### src/rtl/gray_pkg.sv
// Shared types and Gray/binary conversion helpers for the Gray-code counter link.
package gray_pkg;

  // Widest count the helpers handle; narrower words are zero-extended into it.
  localparam int GMAX = 64;

  typedef enum logic {
    SEARCH = 1'b0,
    LOCKED = 1'b1
  } state_t;

  // Prefix XOR from the MSB down. Zero-extended upper bits leave the low bits unchanged.
  function automatic logic [GMAX-1:0] gray2bin(input logic [GMAX-1:0] g);
    logic [GMAX-1:0] b;
    b[GMAX-1] = g[GMAX-1];
    for (int i = GMAX - 2; i >= 0; i--) begin
      b[i] = b[i+1] ^ g[i];
    end
    return b;
  endfunction

  // Standard reflected-binary encoding, kept here for a future transmitter.
  function automatic logic [GMAX-1:0] bin2gray(input logic [GMAX-1:0] b);
    return b ^ (b >> 1);
  endfunction

endpackage

### src/rtl/gray_rx_if.sv
// Stream-side signal bundle of the Gray-code receiver.
interface gray_rx_if #(
  parameter int CBITS = 18,
  parameter int ECW   = 8
);
  logic [CBITS-1:0] gray_in;
  logic             valid_in;
  logic [CBITS-1:0] bin_out;
  logic             bin_valid;
  logic             sig;
  logic             locked;
  logic             err;
  logic [ECW-1:0]   err_cnt;

  modport master (
    output gray_in, valid_in,
    input  bin_out, bin_valid, sig, locked, err, err_cnt
  );

  modport slave (
    input  gray_in, valid_in,
    output bin_out, bin_valid, sig, locked, err, err_cnt
  );
endinterface

### src/rtl/gray_to_bin.sv
// Combinational Gray-to-binary converter of CBITS width (CBITS must not exceed GMAX).
module gray_to_bin
  import gray_pkg::*;
#(
  parameter int CBITS = 18
) (
  input  logic [CBITS-1:0] gray,
  output logic [CBITS-1:0] bin
);

  assign bin = CBITS'(gray2bin(GMAX'(gray)));

endmodule

### src/rtl/gray_rx.sv
// Two-stage Gray-code receiver: capture, decode, and +1 sequence lock/loss tracking.
module gray_rx
  import gray_pkg::*;
#(
  parameter int CBITS    = 18,
  parameter int LOCK_CNT = 4,
  parameter int LOSS_CNT = 2,
  parameter int ECW      = 8
) (
  input logic       clk,
  input logic       rst,
  gray_rx_if.slave  bus
);

  localparam int RUNW  = $clog2(LOCK_CNT + 1);
  localparam int MISSW = $clog2(LOSS_CNT + 1);
  localparam logic [RUNW-1:0]  RUN_LAST  = RUNW'(LOCK_CNT - 1);
  localparam logic [MISSW-1:0] MISS_LAST = MISSW'(LOSS_CNT - 1);

  // Stage 1
  logic [CBITS-1:0] gray_q, gray_d;
  logic             v_q, v_d;

  // Stage 2 outputs
  logic [CBITS-1:0] bin_out_q, bin_out_d;
  logic             bin_valid_q, bin_valid_d;
  logic             sig_q, sig_d;
  logic             locked_q, locked_d;
  logic             err_q, err_d;
  logic [ECW-1:0]   err_cnt_q, err_cnt_d;

  // Sequence tracking
  logic [CBITS-1:0] last_q, last_d;
  logic             have_last_q, have_last_d;
  logic [RUNW-1:0]  run_q, run_d;
  logic [MISSW-1:0] miss_q, miss_d;
  state_t           state_q, state_d;

  logic [CBITS-1:0] bin_w;
  logic [CBITS-1:0] exp_next;
  logic             good;

  gray_to_bin #(.CBITS(CBITS)) u_g2b (
    .gray (gray_q),
    .bin  (bin_w)
  );

  // Next-state logic for both pipeline stages, the lock FSM and its counters.
  always_comb begin
    gray_d      = gray_q;
    v_d         = bus.valid_in;
    bin_out_d   = bin_out_q;
    bin_valid_d = v_q;
    sig_d       = v_q && (bin_w == '0);
    locked_d    = locked_q;
    err_d       = 1'b0;
    err_cnt_d   = err_cnt_q;
    last_d      = last_q;
    have_last_d = have_last_q;
    run_d       = run_q;
    miss_d      = miss_q;
    state_d     = state_q;

    // Increment wraps modulo 2^CBITS, so all-ones followed by zero counts as good.
    exp_next = last_q + CBITS'(1);
    good     = have_last_q && (bin_w == exp_next);

    if (bus.valid_in) begin
      gray_d = bus.gray_in;
    end

    if (v_q) begin
      bin_out_d   = bin_w;
      last_d      = bin_w;
      have_last_d = 1'b1;
      case (state_q)
        SEARCH: begin
          if (have_last_q) begin
            if (good) begin
              run_d = run_q + RUNW'(1);
              if (run_q == RUN_LAST) begin
                state_d  = LOCKED;
                locked_d = 1'b1;
                miss_d   = '0;
              end
            end else begin
              run_d = '0;
            end
          end
        end
        LOCKED: begin
          if (good) begin
            miss_d = '0;
          end else begin
            err_d = 1'b1;
            if (err_cnt_q != '1) begin
              err_cnt_d = err_cnt_q + ECW'(1);
            end
            if (miss_q == MISS_LAST) begin
              state_d  = SEARCH;
              locked_d = 1'b0;
              run_d    = '0;
              miss_d   = '0;
            end else begin
              miss_d = miss_q + MISSW'(1);
            end
          end
        end
        default: state_d = SEARCH;
      endcase
    end
  end

  // State registers; reset discards any words still in flight.
  always_ff @(posedge clk) begin
    if (rst) begin
      gray_q      <= '0;
      v_q         <= 1'b0;
      bin_out_q   <= '0;
      bin_valid_q <= 1'b0;
      sig_q       <= 1'b0;
      locked_q    <= 1'b0;
      err_q       <= 1'b0;
      err_cnt_q   <= '0;
      last_q      <= '0;
      have_last_q <= 1'b0;
      run_q       <= '0;
      miss_q      <= '0;
      state_q     <= SEARCH;
    end else begin
      gray_q      <= gray_d;
      v_q         <= v_d;
      bin_out_q   <= bin_out_d;
      bin_valid_q <= bin_valid_d;
      sig_q       <= sig_d;
      locked_q    <= locked_d;
      err_q       <= err_d;
      err_cnt_q   <= err_cnt_d;
      last_q      <= last_d;
      have_last_q <= have_last_d;
      run_q       <= run_d;
      miss_q      <= miss_d;
      state_q     <= state_d;
    end
  end

  assign bus.bin_out   = bin_out_q;
  assign bus.bin_valid = bin_valid_q;
  assign bus.sig       = sig_q;
  assign bus.locked    = locked_q;
  assign bus.err       = err_q;
  assign bus.err_cnt   = err_cnt_q;

endmodule

### src/flat_wrapper.sv
// flat-port wrapper written by rule: the top's interface ports become plain ports
module gray_rx_flat import gray_pkg::*;
#(
  parameter int CBITS    = 18,
  parameter int LOCK_CNT = 4,
  parameter int LOSS_CNT = 2,
  parameter int ECW      = 8
)
  (clk, rst, bus_gray_in, bus_valid_in, bus_bin_out, bus_bin_valid, bus_sig, bus_locked, bus_err, bus_err_cnt);
  gray_rx_if #(.CBITS(CBITS), .ECW(ECW)) bus_i ();
  input logic clk;
  input logic rst;
  input wire logic [$bits(bus_i.gray_in)-1:0] bus_gray_in;
  input wire logic [$bits(bus_i.valid_in)-1:0] bus_valid_in;
  output wire logic [$bits(bus_i.bin_out)-1:0] bus_bin_out;
  output wire logic [$bits(bus_i.bin_valid)-1:0] bus_bin_valid;
  output wire logic [$bits(bus_i.sig)-1:0] bus_sig;
  output wire logic [$bits(bus_i.locked)-1:0] bus_locked;
  output wire logic [$bits(bus_i.err)-1:0] bus_err;
  output wire logic [$bits(bus_i.err_cnt)-1:0] bus_err_cnt;
  assign bus_i.gray_in = bus_gray_in;
  assign bus_i.valid_in = bus_valid_in;
  assign bus_bin_out = bus_i.bin_out;
  assign bus_bin_valid = bus_i.bin_valid;
  assign bus_sig = bus_i.sig;
  assign bus_locked = bus_i.locked;
  assign bus_err = bus_i.err;
  assign bus_err_cnt = bus_i.err_cnt;
  gray_rx #(.CBITS(CBITS), .LOCK_CNT(LOCK_CNT), .LOSS_CNT(LOSS_CNT), .ECW(ECW)) u_core (.clk(clk), .rst(rst), .bus(bus_i));
endmodule
### config.mk
export PLATFORM = ihp-sg13g2
export DESIGN_NAME = gray_rx_flat
export DESIGN_NICKNAME = d
export VERILOG_FILES = /design/src/rtl/gray_pkg.sv /design/src/rtl/gray_rx_if.sv /design/src/rtl/gray_to_bin.sv /design/src/rtl/gray_rx.sv /design/src/flat_wrapper.sv
export SDC_FILE = /design/constraint.sdc
export NUM_CORES = 1
export LEC_CHECK = 0
export BUFFER_PORTS_ARGS = -buffer_cell sg13g2_buf_2
export CORE_MARGIN = 17
export CORE_UTILIZATION = 46
export DETAILED_ROUTE_END_ITERATION = 12
export PLACE_DENSITY = 0.77
export SLEW_MARGIN = 40
export SYNTH_ARGS = -nofsm -noshare
export SYNTH_HDL_FRONTEND = slang
export SYNTH_HIERARCHICAL = 1
export SYNTH_SLANG_ARGS = --single-unit
### constraint.sdc
create_clock -name clk -period 2.8 [get_ports clk]
set_input_delay 0.14 -clock clk [delete_from_list [all_inputs] [get_ports clk]]
set_output_delay 0.14 -clock clk [all_outputs]
set_load 0.01 [all_outputs]
==> impl_metrics.csv, run 1 <==
group,metric,value,unit
run_status,outcome,"completed",
route,dr.pass1.iters,5,
synthesis,syn_inst,417,
route,route.detailed.drc,0,
timing,finalCritPeriodShare,92.7,%
global_routing,antenna_found_initial,0,
synthesis,seq_area_frac_synth,43.4,%
critical_path,max_stage_delay,240,ps
floorplanning,boundaryPins,51,
synthesis,yosys-top-cells-count,"67 x nand2_1, 56 x a21oi_1, 56 x dfrbpq_1",
clocking,cts_root_buffer,"buf_4",
floorplanning,die_y,151,um
clocking,tritoncts,"done",
synthesis,yosysMostFrequentCell,"nand2_1",
global_routing,grt_pass1_wl,19900,um
critical_path,criticalPathCategory,"reg2reg",
timing,worst_slack,204,ps
critical_path,crit_chain,"xor2_1 > xor2_1 > xnor2_1 > xor2_1 > buf_8 > or2_1 > a221oi_1 > or4_1 > a22oi_1 > nor4_2 > a221oi_1 > buf_2 > and2_1 > mux2_1",
timing,slew_headroom,81.9,%
timing,hold_viol_final,0,
critical_path,reg2regPathDepth,14,
global_routing,grt_max_degree,9,
synthesis,synth_area,6310,sq um
timing,skew,8.97,ps
floorplanning,fp.dieW,151,um
power,p_leak,387,nW
critical_path,r2r-start,"u_core/gray_q[11]",
synthesis,synthDistinctLibCells,32,
clocking,clock_sinks,56,
synthesis,avgSynthCellArea,15.1,sq um
final_layout,diodes,0,
clocking,cts_made_buffers,9,
floorplanning,nWellTaps,0,
route,wl_metal2,6420,um
route,vias_per_cell,5.79,
min_path,hp-start,"rst",
final_layout,final_net_count,577,
floorplanning,die_area,22800,sq um
global_routing,overflow,0,
route,dr_wl_metal3,5210,um
critical_path,cp_slowest_cell,"xor2_1",
global_routing,track_usage,7.50,%
final_layout,drive_above_1_share,13.2,%
power,p_total,0.00214,W
timing,setup_viol,0,
synthesis,yosysWarnings,5,
timing,final.min_clock_period,2600,ps
clocking,insertion_delay,240,ps
timing,fmax,0.385,GHz
power,cellPowerDensity,286,nW/um^2
critical_path,r2r_slack,200,ps
place,dp_hpwl,9850,um
place,port_buffers,50,
clocking,cts.htree.levels,3,
synthesis,yosysTopAreaCell,"dfrbpq_1",
route,dr_total_vias,3208,
timing,drv_slew,0,
critical_path,critPathLaunchType,"flip-flop",
route,ant_nets,0,
critical_path,timing.rr.end,"u_core/bus.err_cnt[5]",
floorplanning,initial_core_util,47.7,%
power,ir_drop,7.80,mV
min_path,hold_path_class,"in2reg",
synthesis,ys_seq_elements,56,
flow_run,maxCapViolCount,0,
global_routing,grt_pass1_vias,3278,
floorplanning,core_region_area,13200,sq um
critical_path,path_buf_inv,2,
critical_path,cp_max_fo,8,
min_path,hold_path_end,"u_core/bus.err",
critical_path,path_delay_family,"XOR/XNOR gates",
route,wirelength,12300,um
clocking,cts_max_path_buffers,2,
route,first_iter_violations,264,
critical_path,cp.required,2920,ps
timing,worstMarginPinSlew,454,ps
synthesis,netlist_top_cells_area,"dfrbpq_1 43%, a21oi_1 8.0%, nand2_1 7.7%",
final_layout,area_growth,18.4,%
route,metal4_length,661,um
min_path,holdPathStages,2,
final_layout,n_fill_cell,757,
timing,drv_fanout,0,
clocking,clk_pin_slew_worst_paths,50,ps
place,gp_congestion,0.504,
critical_path,path_common_cell,"xor2_1",
floorplanning,rows,30,
critical_path,crit_arrival,2710,ps
synthesis,synth_top_area_share,43.4,%
place,dp_slack,14.5,ps
synthesis,synth-main-ff-cell,"dfrbpq_1",
clocking,hold_buffers,0,
route,wl_per_cell,22.2,um
critical_path,crit_path_end_kind,"flip-flop",
## report_power, final
| group | switching [W] | total (W) | internal [W] |
|---|---|---|---|
| Sequential | 0.0000376 | 0.00117 | 0.00114 |
| Combinational | 0.000377 | 0.000684 | 0.000307 |
| Clock | 0.000161 | 0.000280 | 0.000119 |
| Total | 0.000576 | 0.00214 | 0.00156 |
## layer usage
metal	share of wire, %	track usage [%]
Metal5	0	0
Metal2	52	19.1
Metal3	42	11.4
Metal4	5.4	0.305
## through the flow
stage                     area [sq um]  setup TNS [ps]  util [%]  instances  hold slack [ps]
after global placement            7240               0      54.7        535              264
after floorplan                   6720           -1390         -        472              246
final                             7470               0      56.5        554             76.5
after CTS                         7370               0      55.7        544             65.2
after detailed placement          7240               0      54.7        535              280
after global routing              7470           -40.8      56.5        554             54.2
## cell type report
| class | instances | area (sq um) | share of cell area, % |
|---|---|---|---|
| tie | 56 | 406 | 5.44 |
| inverter | 16 | 87.1 | 1.17 |
| sequential | 56 | 2740 | 36.7 |
| multi-input combinational | 324 | 3320 | 44.4 |
| timing repair buffer | 93 | 789 | 10.6 |
| clock buffer | 9 | 131 | 1.75 |
## cells in the final DEF (no fill, tap or decap)
| cell | count |
|---|---|
| and4_1 | 1 |
| buf_4 | 9 |
| a221oi_1 | 3 |
| a21oi_1 | 55 |
| mux2_2 | 2 |
| xor2_1 | 17 |
| nand2b_1 | 27 |
| nand3b_1 | 5 |
| or3_1 | 2 |
| buf_1 | 38 |
| nand2_1 | 67 |
| and3_1 | 4 |
| buf_8 | 1 |
| xnor2_1 | 32 |
| buf_2 | 54 |
| nor2b_2 | 1 |
| nor3_1 | 8 |
| dfrbpq_1 | 56 |
| tiehi | 56 |
| nor4_2 | 3 |
| and4_2 | 2 |
| o21ai_1 | 7 |
| nor2b_1 | 11 |
| nand3_1 | 15 |
| mux2_1 | 3 |
| and2_1 | 9 |
| or4_1 | 1 |
| a21o_1 | 7 |
| nand4_1 | 8 |
| or2_1 | 3 |
| nor2_1 | 11 |
| a21oi_2 | 1 |
| a22oi_1 | 4 |
| nor4_1 | 15 |
| inv_1 | 16 |
## sequential cells by signal, summed over array words and instances, names as in the netlist
signal                count
u_core/bus.locked         1
u_core/gray_q            18
u_core/state_q            1
u_core/miss_q             2
u_core/have_last_q        1
u_core/bus.err            1
u_core/run_q              3
u_core/bin_valid_d        1
u_core/bus.bin_valid      1
u_core/bus.err_cnt        8
u_core/last_q            18
u_core/bus.sig            1
## timing repair
item                                    in CTS  in global routing
resized for setup                            0                  3
setup buffers                                0                 10
endpoints found under the setup margin       0                 16
## cell families (layout without fill, tap and decap cells)
logic type      count (synthesis)  count (layout)  share of synthesized area, %
flops                          56              56                          43.4
other cells                     1              56                         0.115
compound gates                 77              77                          11.8
xor+xnor                       49              49                          11.3
mux                             5               5                          1.49
buf+inv                        36             118                          4.05
simple gates                  193             193                          27.8
## how the worst max path moves through the flow
| stage | cells after the start | slack (ps) | startpoint | endpoint |
|---|---|---|---|---|
| 6_report | 14 | 200 | u_core/gray_q[11] | u_core/bus.err_cnt[5] |
| 5_1_grt | 17 | -20 | u_core/gray_q[14] | u_core/bus.err_cnt[5] |
| 4_1_cts | 15 | 5 | u_core/gray_q[16] | u_core/run_q[0] |
| 3_5_place_dp | 15 | 10 | u_core/gray_q[16] | u_core/run_q[0] |
| 3_3_place_gp | 13 | 150 | u_core/gray_q[11] | u_core/bus.err_cnt[5] |
| 2_1_floorplan | 14 | -170 | u_core/gray_q[17] | u_core/bus.err_cnt[5] |
Note: power is estimated with default switching activity, not from simulation.
==> inputs of run 2 (changes only) <==
--- a/config.mk
+++ b/config.mk
@@ -6,7 +6,6 @@
 export NUM_CORES = 1
 export LEC_CHECK = 0
 export BUFFER_PORTS_ARGS = -buffer_cell sg13g2_buf_2
-export CORE_MARGIN = 17
 export CORE_UTILIZATION = 46
 export DETAILED_ROUTE_END_ITERATION = 12
 export PLACE_DENSITY = 0.77
==> impl_metrics.csv, run 2 (same netlist as run 1, synthesis figures left out) <==
group,metric,value,unit
floorplanning,fp.dieW,152,um
critical_path,criticalPathCategory,"reg2reg",
clocking,clock_sinks,56,
run_status,outcome,"completed",
timing,hold_viol_final,0,
final_layout,area_growth,18.7,%
power,p_leak,380,nW
clocking,cts.htree.levels,3,
min_path,hold_path_class,"in2reg",
min_path,hold_path_end,"u_core/bus.err_cnt[6]",
flow_run,maxCapViolCount,0,
critical_path,timing.rr.end,"u_core/bus.err_cnt[1]",
floorplanning,die_y,152,um
timing,setup_viol,0,
floorplanning,initial_core_util,47.7,%
global_routing,overflow,0,
route,vias_per_cell,5.80,
clocking,cts_root_buffer,"buf_4",
critical_path,cp_max_fo,6,
critical_path,reg2regPathDepth,15,
route,first_iter_violations,195,
route,wl_per_cell,21.2,um
clocking,cts_made_buffers,9,
power,cellPowerDensity,284,nW/um^2
critical_path,cp.required,2910,ps
critical_path,r2r-start,"u_core/gray_q[11]",
route,dr_total_vias,3242,
place,dp_hpwl,9540,um
timing,fin_hold_ws,42.3,ps
clocking,hold_buffers,0,
final_layout,drive_above_1_share,13.2,%
critical_path,crit_path_end_kind,"flip-flop",
clocking,clk_pin_slew_worst_paths,50,ps
floorplanning,die_area,23200,sq um
timing,slew_headroom,87.7,%
timing,fmax,0.383,GHz
floorplanning,rows,30,
min_path,hp-start,"rst",
clocking,tritoncts,"done",
floorplanning,boundaryPins,51,
global_routing,antenna_found_initial,0,
critical_path,r2r_slack,190,ps
global_routing,track_usage,7.10,%
global_routing,grt_pass1_wl,19500,um
final_layout,n_fill_cell,762,
floorplanning,nWellTaps,0,
place,dp_slack,72.3,ps
route,dr.pass1.iters,4,
critical_path,crit_arrival,2730,ps
global_routing,grt_max_degree,9,
timing,skew,7.85,ps
timing,final.min_clock_period,2610,ps
final_layout,final_net_count,582,
timing,finalCritPeriodShare,93.3,%
timing,worst_slack,188,ps
power,ir_drop,3.70,mV
min_path,holdPathStages,2,
final_layout,fin_area,7500,sq um
global_routing,grt_pass1_vias,3189,
place,port_buffers,50,
place,gp_congestion,0.503,
timing,drv_fanout,0,
clocking,cts_max_path_buffers,2,
route,ant_nets,0,
final_layout,diodes,0,
timing,worstMarginPinSlew,309,ps
clocking,insertion_delay,240,ps
route,wirelength,11900,um
final_layout,layout_common_cells,"67 x nand2_1, 56 x buf_2, 56 x dfrbpq_1, 56 x tiehi, 55 x a21oi_1",
route,route.detailed.drc,0,
final_layout,final_common_cell,"nand2_1",
timing,drv_slew,0,
critical_path,critPathLaunchType,"flip-flop",
place,place_area,7260,sq um
floorplanning,core_region_area,13200,sq um
timing,setup-tns-final,0,ps
-- run 2: cell types whose count changed in the layout (fill, tap and decap cells not counted), sizes merged --
| cell | previous run | this run |
|---|---|---|
| buf | 102 | 107 |
-- run 2: layout make-up --
cell class / count / area (sq um) / share of cell area [%]
inverters: 16 / 87.1 / 1.16
flip-flops and latches: 56 / 2740 / 36.6
repair buffers: 98 / 813 / 10.8
clock buffers: 9 / 131 / 1.74
multi-input cells: 324 / 3320 / 44.2
tie cells: 56 / 406 / 5.42
-- run 2: metrics by stage --
stage,power (W),std cells,utilization [%]
after CTS,0.00208,546,55.8
after detailed placement,0.00180,537,54.9
after global placement,0.00177,537,54.9
final,0.00213,559,56.7
after floorplan,0.00164,472,-
after global routing,0.00224,559,56.7
-- run 2: metal layers --
metal	wire length, um	GRT usage, %	part of all wire (%)	vias up
Metal4	669	0.157	5.6	0
Metal1	-	-	-	1698
Metal5	0	0	0	-
Metal2	6010	17.9	51	1433
Metal3	5180	11.2	44	111
-- run 2: where the power goes --
group	internal, W	switching, W
Sequential	0.00114	0.0000372
Combinational	0.000303	0.000375
Clock	0.000119	0.000161
Total	0.00156	0.000574
-- run 2: worst max-delay path, stage by stage, from the launching register on --
cell and delay [ps]:
dfrbpq_1 240, xor2_1 180, xor2_1 230, xnor2_1 140
xnor2_1 200, xor2_1 230, xnor2_1 190, nand4_1 150
nand3_1 110, nand4_1 140, nor4_2 150, a221oi_1 120
buf_2 130, buf_1 100, a21o_1 120, a21oi_1 60
-- run 2: what timing repair did --
action	CTS	global route
setup buffers	0	13
resized for setup	0	4
endpoints found under the setup margin	0	15
-- run 2: how the worst max path moves through the flow --
stage,slack (ps),end,cells past startpoint,from
2_1_floorplan,-170,u_core/bus.err_cnt[5],14,u_core/gray_q[17]
3_3_place_gp,210,u_core/bus.err_cnt[1],13,u_core/gray_q[11]
3_5_place_dp,70,u_core/run_q[0],15,u_core/gray_q[14]
4_1_cts,60,u_core/run_q[0],14,u_core/gray_q[11]
5_1_grt,-0.2,u_core/bus.err_cnt[1],15,u_core/gray_q[11]
6_report,190,u_core/bus.err_cnt[1],15,u_core/gray_q[11]
==> inputs of run 3 (changes only) <==
--- a/config.mk
+++ b/config.mk
@@ -6,9 +6,11 @@
 export NUM_CORES = 1
 export LEC_CHECK = 0
 export BUFFER_PORTS_ARGS = -buffer_cell sg13g2_buf_2
+export CORE_MARGIN = 18
 export CORE_UTILIZATION = 46
 export DETAILED_ROUTE_END_ITERATION = 12
 export PLACE_DENSITY = 0.77
+export SETUP_SLACK_MARGIN = 0.1
 export SLEW_MARGIN = 40
 export SYNTH_ARGS = -nofsm -noshare
 export SYNTH_HDL_FRONTEND = slang
==> impl_metrics.csv, run 3 (same netlist as run 1, synthesis figures left out) <==
group,metric,value,unit
timing,finalCritPeriodShare,91.0,%
timing,fin_hold_ws,76.0,ps
critical_path,critPathLaunchType,"flip-flop",
critical_path,crit_arrival,2660,ps
floorplanning,initial_core_util,47.7,%
min_path,holdPathStages,3,
critical_path,crit_path_end_kind,"flip-flop",
timing,grt_setup_unrepaired,"false",
final_layout,final_common_cell,"nand2_1",
route,ant_nets,0,
timing,skew,5.43,ps
global_routing,grt_max_degree,9,
power,internal_power,0.00158,W
route,wirelength,12100,um
final_layout,layout_common_cells,"67 x nand2_1, 56 x buf_2, 56 x dfrbpq_1, 56 x tiehi, 54 x a21oi_1",
floorplanning,rows,30,
global_routing,overflow,0,
timing,setup_viol,0,
clocking,cts.htree.levels,3,
power,combinationalPowerShare,32.2,%
floorplanning,core_region_area,13200,sq um
critical_path,cp.required,2910,ps
flow_run,maxCapViolCount,0,
place,dp_slack,26.0,ps
place,dp_hpwl,9360,um
timing,fmax,0.392,GHz
final_layout,area_growth,20.1,%
route,dr.pass1.iters,4,
timing,hold_viol_final,0,
power,p_switching,0.000571,W
final_layout,final_net_count,591,
floorplanning,boundaryPins,51,
timing,slew_headroom,87.6,%
global_routing,grt_pass1_vias,3322,
timing,drv_fanout,0,
final_layout,drive_above_1_share,13.4,%
clocking,cts_made_buffers,9,
power,ir_drop,3.08,mV
final_layout,diodes,0,
power,power_frac_clock,13.1,%
place,port_buffers,50,
timing,drv_slew,0,
run_status,outcome,"completed",
route,vias_per_cell,5.75,
timing,worstMarginPinSlew,311,ps
global_routing,track_usage,7.13,%
route,first_iter_violations,244,
min_path,hold_path_class,"in2reg",
route,dr_total_vias,3267,
clocking,clock_sinks,56,
route,route.detailed.drc,0,
critical_path,reg2regPathDepth,16,
critical_path,cp_max_fo,5,
route,wl_per_cell,21.3,um
power,seq_power_share,54.7,%
clocking,cts_max_path_buffers,2,
global_routing,grt_pass1_wl,19500,um
timing,worst_slack,251,ps
clocking,clk_pin_slew_worst_paths,50,ps
critical_path,criticalPathCategory,"reg2reg",
power,switching_share,26.6,%
clocking,tritoncts,"done",
clocking,insertion_delay,240,ps
global_routing,antenna_found_initial,0,
clocking,cts_root_buffer,"buf_4",
power,p_leak,382,nW
floorplanning,die_area,23500,sq um
floorplanning,nWellTaps,0,
timing,final.min_clock_period,2550,ps
power,cellPowerDensity,283,nW/um^2
place,gp_congestion,0.505,
floorplanning,die_y,153,um
floorplanning,fp.dieW,153,um
-- run 3: what timing repair did --
action,in CTS,in global routing
hold buffers,0,0
resized for setup,0,5
setup endpoints to repair,7,15
pin swaps,5,12
setup buffers,7,16
-- run 3: path summary, 6_finish.rpt --
path                            slack (ps)                end         startpoint
worst max register to register         250  u_core/bus.locked  u_core/gray_q[16]
worst max-delay path                   250  u_core/bus.locked  u_core/gray_q[16]
worst min register to register         290   u_core/miss_q[1]   u_core/miss_q[1]
worst min-delay path                    80   u_core/gray_q[2]     bus_gray_in[2]
-- run 3: layer usage --
layer	wire [um]	share of wire (%)	vias up	track usage (%)
Metal1	-	-	1714	-
Metal2	6090	50	1438	17.7
Metal3	5260	43	113	11.0
Metal4	725	6.0	2	0.706
Metal5	23	0.19	-	0
-- run 3: final cells by class --
cell class              count  area (sq um)
multi-input cells         324          3320
inverters                  16          87.1
clock buffers               9           131
flip-flops and latches     56          2740
fillers                   737          5640
repair buffers            107           894
tie cells                  56           406
-- run 3: critical path, stage by stage (launching register included) --
cell      delay [ps]
dfrbpq_1         200
xor2_1           130
xor2_1           160
xnor2_1          140
xnor2_1          120
buf_2            110
xor2_1           230
nand2b_1         110
nor4_1           210
or4_1            160
a22oi_1          120
nor4_2           210
buf_2            160
buf_1             80
and2_1           100
nand3_1           90
a21oi_1          100
-- run 3: power by group through the flow --
stage               Clock [W]  Sequential, W  Combinational (W)
floorplan                   0        0.00119           0.000449
global placement            0        0.00119           0.000583
detailed placement          0        0.00119           0.000600
CTS                  0.000296        0.00117           0.000647
global route         0.000322        0.00118           0.000758
finish               0.000282        0.00117           0.000692
-- run 3: stage by stage --
step	std cells	area [sq um]	utilization, %	power (W)	TNS [ps]
floorplan	472	6720	-	0.00164	-1370
global placement	536	7250	54.8	0.00177	0
detailed placement	536	7250	54.8	0.00179	0
CTS	552	7450	56.3	0.00212	0
global route	568	7580	57.3	0.00226	0
finish	568	7580	57.3	0.00215	0
